`src/rtl/mem_stage.sv`:
```
// mem_stage: memory-access stage between Execute and Write.
// Ports: in_* from Execute, dreq_*/dresp_* data bus, out_* to Write, flush.
package mem_pkg;
  typedef enum logic [3:0] {
    OP_ALU, OP_LB, OP_LBU, OP_LH, OP_LHU,
    OP_LW, OP_SB, OP_SH, OP_SW
  } op_t;

  localparam logic [4:0] EXC_ADEL = 5'd4;
  localparam logic [4:0] EXC_ADES = 5'd5;

  typedef struct packed {
    logic        valid;
    logic [4:0]  id;
    logic [31:0] value;
  } write_reg_t;

  typedef struct packed {
    logic        valid;
    logic [31:0] hi;
    logic [31:0] lo;
  } write_hilo_t;

  typedef struct packed {
    logic        valid;
    logic        delayed;
    logic [4:0]  code;
    logic [31:0] bad_vaddr;
    logic [31:0] pc_src;
  } exception_t;

  typedef struct packed {
    logic [31:0] pc;
    op_t         op;
    write_reg_t  write_reg;
    write_hilo_t write_hilo;
    exception_t  exception;
  } write_context_t;
endpackage

module mem_stage
  import mem_pkg::*;
(
  input  logic           clk,
  input  logic           resetn,
  input  logic           in_valid,
  output logic           in_ready,
  input  write_context_t in_ctx,
  input  logic [31:0]    in_addr,
  input  logic [31:0]    in_sdata,
  input  logic           flush,
  output logic           dreq_valid,
  output logic           dreq_write,
  output logic [31:0]    dreq_addr,
  output logic [3:0]     dreq_strobe,
  output logic [31:0]    dreq_data,
  input  logic           dreq_addr_ok,
  input  logic           dresp_data_ok,
  input  logic [31:0]    dresp_data,
  output logic           out_valid,
  output write_context_t out_ctx
);

  typedef enum logic [1:0] {IDLE, REQ, WAIT, DRAIN} state_t;

  state_t         state;
  write_context_t ctxQ;
  logic [1:0]     laneQ;

  logic           accept;
  logic           inLoad;
  logic           inStore;
  logic           misal;
  logic [3:0]     stbN;
  logic [31:0]    datN;
  write_context_t excCtx;

  logic           qLoad;
  logic [7:0]     lb;
  logic [15:0]    lh;
  logic [31:0]    loadVal;
  write_context_t doneCtx;

  assign in_ready = (state == IDLE) && !flush;
  assign accept   = in_valid && in_ready;

  always_comb begin
    inLoad  = 1'b0;
    inStore = 1'b0;
    misal   = 1'b0;
    stbN    = '0;
    datN    = '0;
    case (in_ctx.op)
      OP_LB, OP_LBU: inLoad = 1'b1;
      OP_LH, OP_LHU: begin
        inLoad = 1'b1;
        misal  = in_addr[0];
      end
      OP_LW: begin
        inLoad = 1'b1;
        misal  = |in_addr[1:0];
      end
      OP_SB: begin
        inStore = 1'b1;
        stbN    = 4'b0001 << in_addr[1:0];
        datN    = {4{in_sdata[7:0]}};
      end
      OP_SH: begin
        inStore = 1'b1;
        misal   = in_addr[0];
        stbN    = in_addr[1] ? 4'b1100 : 4'b0011;
        datN    = {2{in_sdata[15:0]}};
      end
      OP_SW: begin
        inStore = 1'b1;
        misal   = |in_addr[1:0];
        stbN    = 4'hF;
        datN    = in_sdata;
      end
      default: ;
    endcase
  end

  // Address-error context; delayed slot flag rides through untouched.
  always_comb begin
    excCtx = in_ctx;
    excCtx.exception.valid     = 1'b1;
    excCtx.exception.code      = inStore ? EXC_ADES : EXC_ADEL;
    excCtx.exception.bad_vaddr = in_addr;
    excCtx.exception.pc_src    = in_ctx.pc;
    excCtx.write_reg.valid     = 1'b0;
  end

  always_comb begin
    lb      = dresp_data[{laneQ, 3'b000} +: 8];
    lh      = laneQ[1] ? dresp_data[31:16] : dresp_data[15:0];
    qLoad   = 1'b0;
    loadVal = dresp_data;
    case (ctxQ.op)
      OP_LB: begin
        qLoad   = 1'b1;
        loadVal = {{24{lb[7]}}, lb};
      end
      OP_LBU: begin
        qLoad   = 1'b1;
        loadVal = {24'd0, lb};
      end
      OP_LH: begin
        qLoad   = 1'b1;
        loadVal = {{16{lh[15]}}, lh};
      end
      OP_LHU: begin
        qLoad   = 1'b1;
        loadVal = {16'd0, lh};
      end
      OP_LW: qLoad = 1'b1;
      default: ;
    endcase
    doneCtx = ctxQ;
    if (qLoad) doneCtx.write_reg.value = loadVal;
  end

  always_ff @(posedge clk or negedge resetn) begin
    if (!resetn) begin
      state       <= IDLE;
      ctxQ        <= '0;
      laneQ       <= '0;
      dreq_valid  <= 1'b0;
      dreq_write  <= 1'b0;
      dreq_addr   <= '0;
      dreq_strobe <= '0;
      dreq_data   <= '0;
      out_valid   <= 1'b0;
      out_ctx     <= '0;
    end else begin
      out_valid <= 1'b0;
      case (state)
        IDLE: begin
          if (accept) begin
            if ((!inLoad && !inStore) || in_ctx.exception.valid) begin
              out_ctx   <= in_ctx;
              out_valid <= 1'b1;
            end else if (misal) begin
              out_ctx   <= excCtx;
              out_valid <= 1'b1;
            end else begin
              ctxQ        <= in_ctx;
              laneQ       <= in_addr[1:0];
              dreq_valid  <= 1'b1;
              dreq_write  <= inStore;
              dreq_addr   <= {in_addr[31:2], 2'b00};
              dreq_strobe <= stbN;
              dreq_data   <= datN;
              state       <= REQ;
            end
          end
        end
        REQ: begin
          if (dreq_addr_ok || flush) dreq_valid <= 1'b0;
          if (flush) begin
            // An accepted load still owes a response unless it came now.
            if (dreq_addr_ok && qLoad && !dresp_data_ok) state <= DRAIN;
            else state <= IDLE;
          end else if (dreq_addr_ok) begin
            if (!qLoad || dresp_data_ok) begin
              out_ctx   <= doneCtx;
              out_valid <= 1'b1;
              state     <= IDLE;
            end else begin
              state <= WAIT;
            end
          end
        end
        WAIT: begin
          if (dresp_data_ok) begin
            state <= IDLE;
            if (!flush) begin
              out_ctx   <= doneCtx;
              out_valid <= 1'b1;
            end
          end else if (flush) begin
            state <= DRAIN;
          end
        end
        DRAIN: begin
          if (dresp_data_ok) state <= IDLE;
        end
        default: state <= IDLE;
      endcase
    end
  end

endmodule

```
`config.mk`:
```
export PLATFORM = ihp-sg13g2
export DESIGN_NAME = mem_stage
export DESIGN_NICKNAME = d
export VERILOG_FILES = /design/src/rtl/mem_stage.sv
export SDC_FILE = /design/constraint.sdc
export NUM_CORES = 1
export LEC_CHECK = 0
export ABC_AREA = 1
export BUFFER_PORTS_ARGS = -buffer_cell sg13g2_buf_2
export CORE_AREA = 17 17 326 329
export CTS_CLUSTER_SIZE = 6
export DETAILED_ROUTE_END_ITERATION = 7
export DIE_AREA = 0 0 343 346
export GPL_ROUTABILITY_DRIVEN = 0
export GPL_TIMING_DRIVEN = 0
export PLACE_DENSITY = 0.84
export SLEW_MARGIN = 10
export SYNTH_ARGS = -nofsm -noshare
export SYNTH_HDL_FRONTEND = slang
export SYNTH_SLANG_ARGS = --single-unit
```
`constraint.sdc`:
```
create_clock -name clk -period 1.4 [get_ports clk]
set_clock_uncertainty 0.1 [all_clocks]
set_input_delay 0.07 -clock clk [delete_from_list [all_inputs] [get_ports clk]]
set_output_delay 0.07 -clock clk [all_outputs]
set_load 0.03 [all_outputs]
```
==> results of run 1 <==
area by class of cell:
type                    instances  area, um^2
clock buffers                 113        5130
tie cells                       2        14.5
multi-input cells            2039       18700
fillers                      2880       19200
inverters                     338        1890
clock inverters                 2        16.3
plain buffers                 161        4010
repair buffers               1383       22600
flip-flops and latches        493       24200
cells by family after synthesis:
group	count (synthesis)	synth area share, %
mux	16	0.613
compound gates	544	10.5
flops	493	51.0
xor+xnor	1	0.0307
buf+inv	543	12.9
simple gates	1478	25.0
other cells	1	0.0153
layer usage:
layer,vias to the layer above,global-route usage [%],part of all wire [%]
Metal5,-,0.0662,0.54
Metal4,201,6.44,18
Metal3,3476,25.3,36
Metal2,15270,46.1,46
Metal1,12915,-,-
per-stage QoR:
step / setup WS, ns / TNS, ns
after floorplan: -0.0233 / -4.17
after global placement: -5.19 / -2472.34
after detailed placement: -1.38 / -478.88
after CTS: -0.294 / -95.92
after global routing: -0.508 / -119.13
final: -0.419 / -93.73
power by group through the flow:
stage	clock [mW]	combinational, mW	sequential (mW)
5_1_grt	17.7	38.8	31.5
4_1_cts	16.7	31.3	30.4
3_5_place_dp	0	25.3	30.3
2_1_floorplan	0	13.3	33.0
6_report	17.3	37.3	31.3
3_3_place_gp	0	23.2	30.6
repair_timing:
item	in CTS	in global routing
endpoints found under the setup margin	516	492
hold buffers	302	1
gates cloned	0	0
resized for setup	816	561
pin swaps	200	130
endpoints found under the hold margin	485	1
setup buffers	133	116
state kept, by name, indices dropped and copies added, names as in the netlist:
signal / count
ctxQ: 210
out_ctx: 210
dreq_data: 32
dreq_addr: 30
dreq_strobe: 4
laneQ: 2
state: 2
dreq_valid: 1
dreq_write: 1
out_valid: 1
how the worst max path moves through the flow:
stage | from | end
after floorplan | ctxQ[174] | out_ctx[191]
after global placement | resetn | out_ctx[92]
after detailed placement | in_ctx[176] | out_ctx[135]
after CTS | ctxQ[177] | out_ctx[29]
after global routing | ctxQ[174] | out_ctx[53]
final | laneQ[1] | out_ctx[159]
worst reg2reg max path, stage by stage (launching register included):
cell and delay [ns]:
sg13g2_dfrbpq_1 0.17, sg13g2_buf_1 0.13, sg13g2_inv_1 0.10, sg13g2_nand2_1 0.12
sg13g2_nand3_1 0.07, sg13g2_nand2_1 0.09, sg13g2_nor2_1 0.10, sg13g2_nor2_1 0.07
sg13g2_buf_2 0.12, sg13g2_buf_2 0.11, sg13g2_buf_2 0.12, sg13g2_nand2_1 0.07
sg13g2_nand3_1 0.14, sg13g2_nand2_1 0.07, sg13g2_nand2_1 0.08, sg13g2_nand2_2 0.05
synthesized netlist by cell type, drive strengths merged:
| library cell | n |
|---|---|
| nor2 | 182 |
| nand3 | 96 |
| dfrbpq | 493 |
| o21ai | 337 |
| nand2 | 1170 |
| a22oi | 16 |
| nand2b | 9 |
| xnor2 | 1 |
| inv | 338 |
| nor3 | 10 |
| and2 | 1 |
| a21oi | 191 |
| nand4 | 3 |
| nor2b | 7 |
| tielo | 1 |
| mux2 | 16 |
| buf | 205 |
layout by cell type (no fill, tap or decap), drive strengths merged:
cell type and instances:
nand4 3, nor2b 7, a22oi 16, a21oi 191, xnor2 1, tielo 2
inv 340, and2 1, o21ai 337, dfrbpq 493, nor2 182, buf 1355
nor3 10, dlygate4sd3 302, nand3 96, mux2 16, nand2 1170, nand2b 9
==> results by stage, run 1 <==
Placed design:
- The standard cell area after detailed placement is 0.0546 mm^2.
- The count of input and output buffers is 586.
- The sum of net half-perimeters after detailed placement is 108000 um.
- In this run, placement finished with an instance count of 3930.

Pwr:
- The switching share of power is 33.9%.
- The maximum ir drop on the vdd rail is 23200 uV.
- The sequential group share of total power is 36.4%.
- The final total power is 85.9 mW.
- Dividing total power by cell area gives a power density of 1120 mW/mm^2.
- Combinational cells account for 43.4% of the total power.
- The clock power share is 20.2%.
- The analysis attributes to cell leakage a power of 2270 nW.
- The internal portion of the total power is 56.8 mW.
- The analysis attributes to net switching a power of 29.1 mW.

Die:
- Once the floorplan was initialized, standard cells occupied 49.5% of the core.
- The die covers 0.119 mm^2.
- The x dimension of the die is 343 um.
- In this run the count of I/O pins placed on the die edge is 594.
- The die extent in y is 346 um.
- The row count is 82.
- The core area is 0.0957 mm^2.
- The tap cell count is 0.

Cells and area:
- The number of diodes is 0.
- The number of nets in the layout is 4830.
- The area growth from synthesis to final layout is 61.6%.
- The ratio of cells with drive above 1 in the final layout is 40.2%.
- For this run, the share of the core covered by cells in the final layout is 79.9%.
- The finished cells cover 0.0765 mm^2.
- The count of placed standard cells in the final layout, fillers left out is 4531.

Clock network:
- The post-CTS clock slew at the launch and capture registers of the worst setup and hold paths is 0.02 ns.
- The clock root buffer is sg13g2_buf_16.
- The number of clock buffers inserted by TritonCTS is 100.
- TritonCTS built the clock tree.
- The clock sink total is 493.
- The largest buffer count on any clock path is 3.
- The worst-skew pair later-pin latency is 0.36 ns.
- The H-tree generated during clock tree synthesis spans 4 levels.

Synthesis:
- Averaged over all synthesized cells, the footprint is 15.4 um^2.
- Sorting the synthesized cells by area gives the leading types as sg13g2_dfrbpq_1 (51%), sg13g2_nand2_1 (14%), sg13g2_o21ai_1 (6.5%), sg13g2_nand2_2 (5.2%), sg13g2_buf_16 (4.1%).
- For this run, the number of Yosys warnings is 1.
- Synthesis produced a netlist whose cell count is 3076.
- The count of unique library cells instantiated by Yosys is 28.
- Sequential cells were found to cover 51.0% of the synthesized design area.
- Counting flops and latches in the post-synthesis netlist gives 493.
- The top-area cell type share of the netlist area is 51.0%.
- The mapped netlist covers 0.0473 mm^2.
- sg13g2_dfrbpq_1 takes more of the synthesized area than any other cell.

Job:
- The max capacitance violation total is 0.

Setup path:
- The critical path in this run is classified as reg -> reg.
- Across all register-to-register paths, the minimum setup slack is -0.42 ns.
- Traced cell by cell, the critical path runs through buf_1 > inv_1 > nand2_1 > nand3_1 > nand2_1 > nor2_1 > nor2_1 > buf_2 > buf_2 > buf_2 > nand2_1 > nand3_1 > nand2_1 > nand2_1 > nand2_2.
- STA puts the critical path data required time at 1.54 ns.
- In this design, the largest share of critical-path delay is due to simple AND/OR/NAND/NOR gates.
- The signal arrival time at the worst endpoint is 1.95 ns.
- The most numerous cell type found on the critical path is sg13g2_nand2_1.
- The number of cells on the worst reg-to-reg path is 15.
- The startpoint type of the worst setup path is a flip-flop.
- Of all nets on the critical path, the largest fanout is 8.
- On the critical path, the stage with the largest delay is an instance of sg13g2_dfrbpq_1.
- The total stage count of the critical path is 15.
- The end of the worst register-to-register path is out_ctx[159].
- The startpoint identified for the worst register-to-register timing path is laneQ[1].
- The number of buffers and inverters on the critical path is 5.
- The category of the worst setup path capture point is a flip-flop.
- The largest single stage delay on the critical path is 0.17 ns.

Timing:
- Timing would allow up to 550 MHz.
- The count of final hold-check violations was 0.
- Subtracting the final worst setup slack from the clock period gives 1.82 ns.
- Setup repair after global routing could not meet its margin everywhere.
- For the pin with the worst max-slew slack, the measured transition is 0.314 ns.
- Measured against its own limit, the worst slew margin works out to 87.5%.
- The worst hold slack is 0.0198 ns.
- The max-fanout violation count is 1.
- Dividing the final minimum period by the clock period gives 130%.
- The final max-slew violation count is 0.
- The total setup violations reported at the end of the flow is 487.
- The worst setup slack after layout is -0.419 ns.

Global routing:
- Entering global routing, the biggest net connects 17 pins.
- The total overflow left after global routing is 0.
- The number of global-route vias before repair came to 28638.
- The global-route wire length before repair is 250000 um.
- Global routing consumed, over all layers together, 18.8% of the routing resources.
- The number of antenna violations at the first check in global routing came to 1.

Drt:
- For this block, the initial DRC count from the detailed router was 4083.
- The number of remaining DRC errors is 0.
- The overall routed net length is 194000 um.
- The total Metal3 wirelength after detailed routing is 70700 um.
- The detailed-router iteration count before antenna repair is 5.
- The count of nets left with antenna violations once routing finished came out at 0.
- After detailed routing, the number of vias per cell comes to 7.03.
- Detailed routing inserted a total of 31862 vias.
- For this block, wires on Metal2 add up to 88600 um.
- The post-detailed-route wirelength per cell is 42.9 um.
- The detailed-routed wire length on Metal4 is 34100 um.

Min path:
- The type of the tightest min-delay check is in -> reg.
- The startpoint identified for the worst hold timing path is in_addr[1].
- The hold-critical path endpoint is dreq_strobe[3].
- The hold path depth is 4.

Status:
- The run finished, with violations left.
- The final reports fail on max-fanout violations, negative setup slack.
Power figures use the tool's default switching activity.
==> run 2, diff against run 1 <==
HOLD_SLACK_MARGIN = 0.1   (was unset)
==> results by stage, run 2 (same netlist as run 1, synthesis figures left out) <==
Status:
- The run finished, with violations left.
- The checks that failed: max-fanout violations, negative setup slack.

Drt:
- The detailed-routed wire length on Metal4 was 35600 um (+4.2%).
- The post-detailed-route via-to-cell ratio is 7.00 (-0.50%).
- The number of remaining DRC errors is 0 (unchanged).
- The Metal2 wire length is 88600 um (about the same).
- The detailed-router iteration count before antenna repair is 5 (unchanged).
- The vias after detailed routing is 32052 (+0.60%).
- The DRC marker count from the first detailed-route iteration is 4320 (+5.8%).
- The final antenna-violating net count was 0 (unchanged).
- The total Metal3 wirelength after detailed routing is 71200 um (+0.65%).
- The post-detailed-route wirelength per cell is 42.8 um (-0.25%).
- The overall routed net length is 196000 um (+0.85%).

Setup path:
- The depth of the most critical reg-to-reg path was 13 (-2).
- The signal arrival time at the worst endpoint is 1.98 ns (+0.03 ns).
- The worst setup path is launched from a flip-flop.
- The worst setup path is captured at a flip-flop.
- The critical path data required time is 1.52 ns (-0.02 ns).
- The path type of the worst setup path is reg -> reg.
- The maximum fanout along the worst path is 8 (unchanged).

Clock network:
- The total number of H-tree levels was 4 (unchanged).
- The clock sink total is 493 (unchanged).
- The clock root buffer is sg13g2_buf_16.
- The number of clock buffers inserted by TritonCTS came to 100 (unchanged).
- The post-CTS clock slew at the launch and capture registers of the worst setup and hold paths is 0.02 ns (about the same).
- The largest buffer count on any clock path came to 3 (unchanged).
- TritonCTS built the clock tree.
- The worst-skew pair later-pin latency is 0.36 ns (about the same).

Placed design:
- The sum of net half-perimeters after detailed placement is 108000 um (unchanged).
- The count of input and output buffers is 586 (unchanged).
- The number of cells in the design after placement is 3930 (unchanged).

Timing:
- The achievable clock frequency is 539 MHz (-1.9%).
- The share of the clock period used by the worst path is 132% (+2.6 points).
- The count of final hold-check violations came to 0 (unchanged).
- The slew at the pin closest to its max-slew limit is 0.382 ns (+0.0682 ns).
- The total setup violations reported at the end of the flow is 490 (+0.62%).
- The sum of negative setup slack is -139.40 ns (-45.68 ns).
- The worst setup slack after layout came to -0.455 ns (-0.0357 ns).
- The minimum clock period is 1.85 ns (+0.0357 ns).
- The final max-slew violation count was 0 (unchanged).
- The max-fanout violation count is 1 (unchanged).
- The worst max-slew margin expressed relative to the limit was 84.8% (-2.7 points).
- Setup repair after global routing could not meet its margin everywhere.

Global routing:
- The aggregate global routing overflow is 0 (unchanged).
- The total track usage came to 18.9% (+0.090 points).
- The pin count of the biggest net entering global routing is 17 (unchanged).
- The number of global-route vias before repair is 28749 (+0.39%).
- The number of antenna violations at the first check in global routing is 3 (+2).
- The global-route wire length before repair was 251000 um (+0.53%).

Cells and area:
- The count of placed standard cells in the final layout, fillers left out was 4581 (+1.1%).
- The sequential cell area is 0.0242 mm^2 (about the same).
- The area growth from synthesis to final layout is 61.6% (about the same).
- Leaving out fill and tap cells, the most frequent cell in the layout is sg13g2_buf_2.
- The filler cell count was 2924 (+1.5%).
- The ratio of cells with drive above 1 in the final layout was 39.0% (-1.2 points).
- The number of nets in the layout is 4878 (+0.99%).
- The library cells used most frequently in the layout, excluding fill and tap cells, are sg13g2_buf_2 (659), sg13g2_nand2_1 (598), sg13g2_nand2_2 (572).
- The area of the multi-input gates is 0.0186 mm^2 (-0.63%).
- The final standard cell utilization of the core is 79.9% (about the same).
- The largest registers in the layout are ctxQ: 210 flops, out_ctx: 210 flops, dreq_data: 32 flops.

Die:
- The number of primary I/O pins is 594 (unchanged).
- The row count came to 82 (unchanged).
- The die extent in y is 346 um (unchanged).
- The core area came to 0.0957 mm^2 (unchanged).
- The die outline area came to 0.119 mm^2 (unchanged).
- The x dimension of the die was 343 um (unchanged).
- The tap cell count is 0 (unchanged).
- The initial standard-cell utilization of the core is 49.5% (unchanged).

Pwr:
- The combinational cell fraction of total power came to 43.3% (about the same).
- The net switching power of the design is 29.0 mW (-0.40%).
- The static leakage came to 2260 nW (-0.49%).
- The clock power share is 20.2% (about the same).
- The internal power summed over all cells is 56.6 mW (-0.31%).
- The final total power is 85.6 mW (-0.34%).
- The sequential group share of total power is 36.5% (about the same).
- The maximum ir drop on the vdd rail came to 22500 uV (-2.7%).
- The ratio of total power to cell area is 1120 mW/mm^2 (-0.33%).
- The switching share of power is 33.8% (about the same).

Min path:
- The tightest min-delay check is of the in -> async type.

Job:
- The max capacitance violation total is 0 (unchanged).
## run 2: cell types whose count changed in the layout (fill, tap and decap cells not counted), moves of 2 or more
cell                  previous run  this run
sg13g2_a21oi_1                 166       169
sg13g2_buf_2                   645       659
sg13g2_buf_1                   212       236
sg13g2_buf_8                    97        88
sg13g2_a21oi_2                  25        22
sg13g2_nand2_1                 570       598
sg13g2_nand2_2                 600       572
sg13g2_dlygate4sd3_1           302       330
sg13g2_buf_16                  366       356
sg13g2_antennanp                 0         2
## run 2: layout make-up
type,count,area share (%)
diodes,2,0.0142
plain buffers,164,5.25
clock buffers,113,6.70
clock inverters,2,0.0214
inverters,338,2.47
multi-input cells,2039,24.3
flip-flops and latches,493,31.6
tie cells,2,0.0190
repair buffers,1428,29.7
## run 2: worst paths after layout
check / from / endpoint / slack [ns]
max reg2reg: laneQ[1] / out_ctx[164] / -0.45
min reg2reg: out_ctx[57] / out_ctx[57] / 0.18
max: laneQ[1] / out_ctx[164] / -0.45
min in group clk: out_ctx[57] / out_ctx[57] / 0.18
max in group asynchronous: resetn / dreq_addr[7] / 0
min: resetn / ctxQ[2] / 0.17
## run 2: worst max-delay path, cell delays in order (launching register included)
cell and delay (ns):
sg13g2_dfrbpq_1 0.20, sg13g2_buf_1 0.15, sg13g2_nand2_1 0.14, sg13g2_nand2_1 0.11, sg13g2_nor2b_1 0.16, sg13g2_buf_2 0.14, sg13g2_buf_2 0.11, sg13g2_buf_2 0.15
sg13g2_a21oi_1 0.08, sg13g2_nand2_1 0.06, sg13g2_nand3_1 0.15, sg13g2_nand2_2 0.09, sg13g2_nand2_2 0.06, sg13g2_nand2_2 0.04
## run 2: routing by layer
layer / vias up / share of wire [%] / global-route usage [%]
Metal5: - / 0.43 / 0.00864
Metal4: 139 / 18 / 5.99
Metal3: 3560 / 36 / 25.3
Metal2: 15349 / 45 / 47.0
Metal1: 13004 / - / -
## run 2: per-stage QoR
step | instance area, um^2 | worst slack (ns) | hold WS (ns)
2_1_floorplan | 47400 | -0.0233 | 0.0670
3_3_place_gp | 52700 | -5.19 | 0.156
3_5_place_dp | 54600 | -1.38 | 0.162
4_1_cts | 73100 | -0.294 | 0.103
5_1_grt | 76500 | -0.522 | 0.112
6_report | 76500 | -0.455 | 0.169
## run 2: timing repair
action,4_1_cts,5_1_grt
pin swaps,200,116
endpoints found under the setup margin,516,507
gates resized for setup,816,472
setup buffers,133,129
endpoints found under the hold margin,490,10
hold buffers,321,11
## run 2: power by group through the flow
stage	sequential, mW	combinational, mW	clock, mW
final	31.2	37.1	17.3
after detailed placement	30.3	25.3	0
after CTS	30.4	31.3	16.7
after floorplan	33.0	13.3	0
after global placement	30.6	23.2	0
after global routing	31.5	38.6	17.7
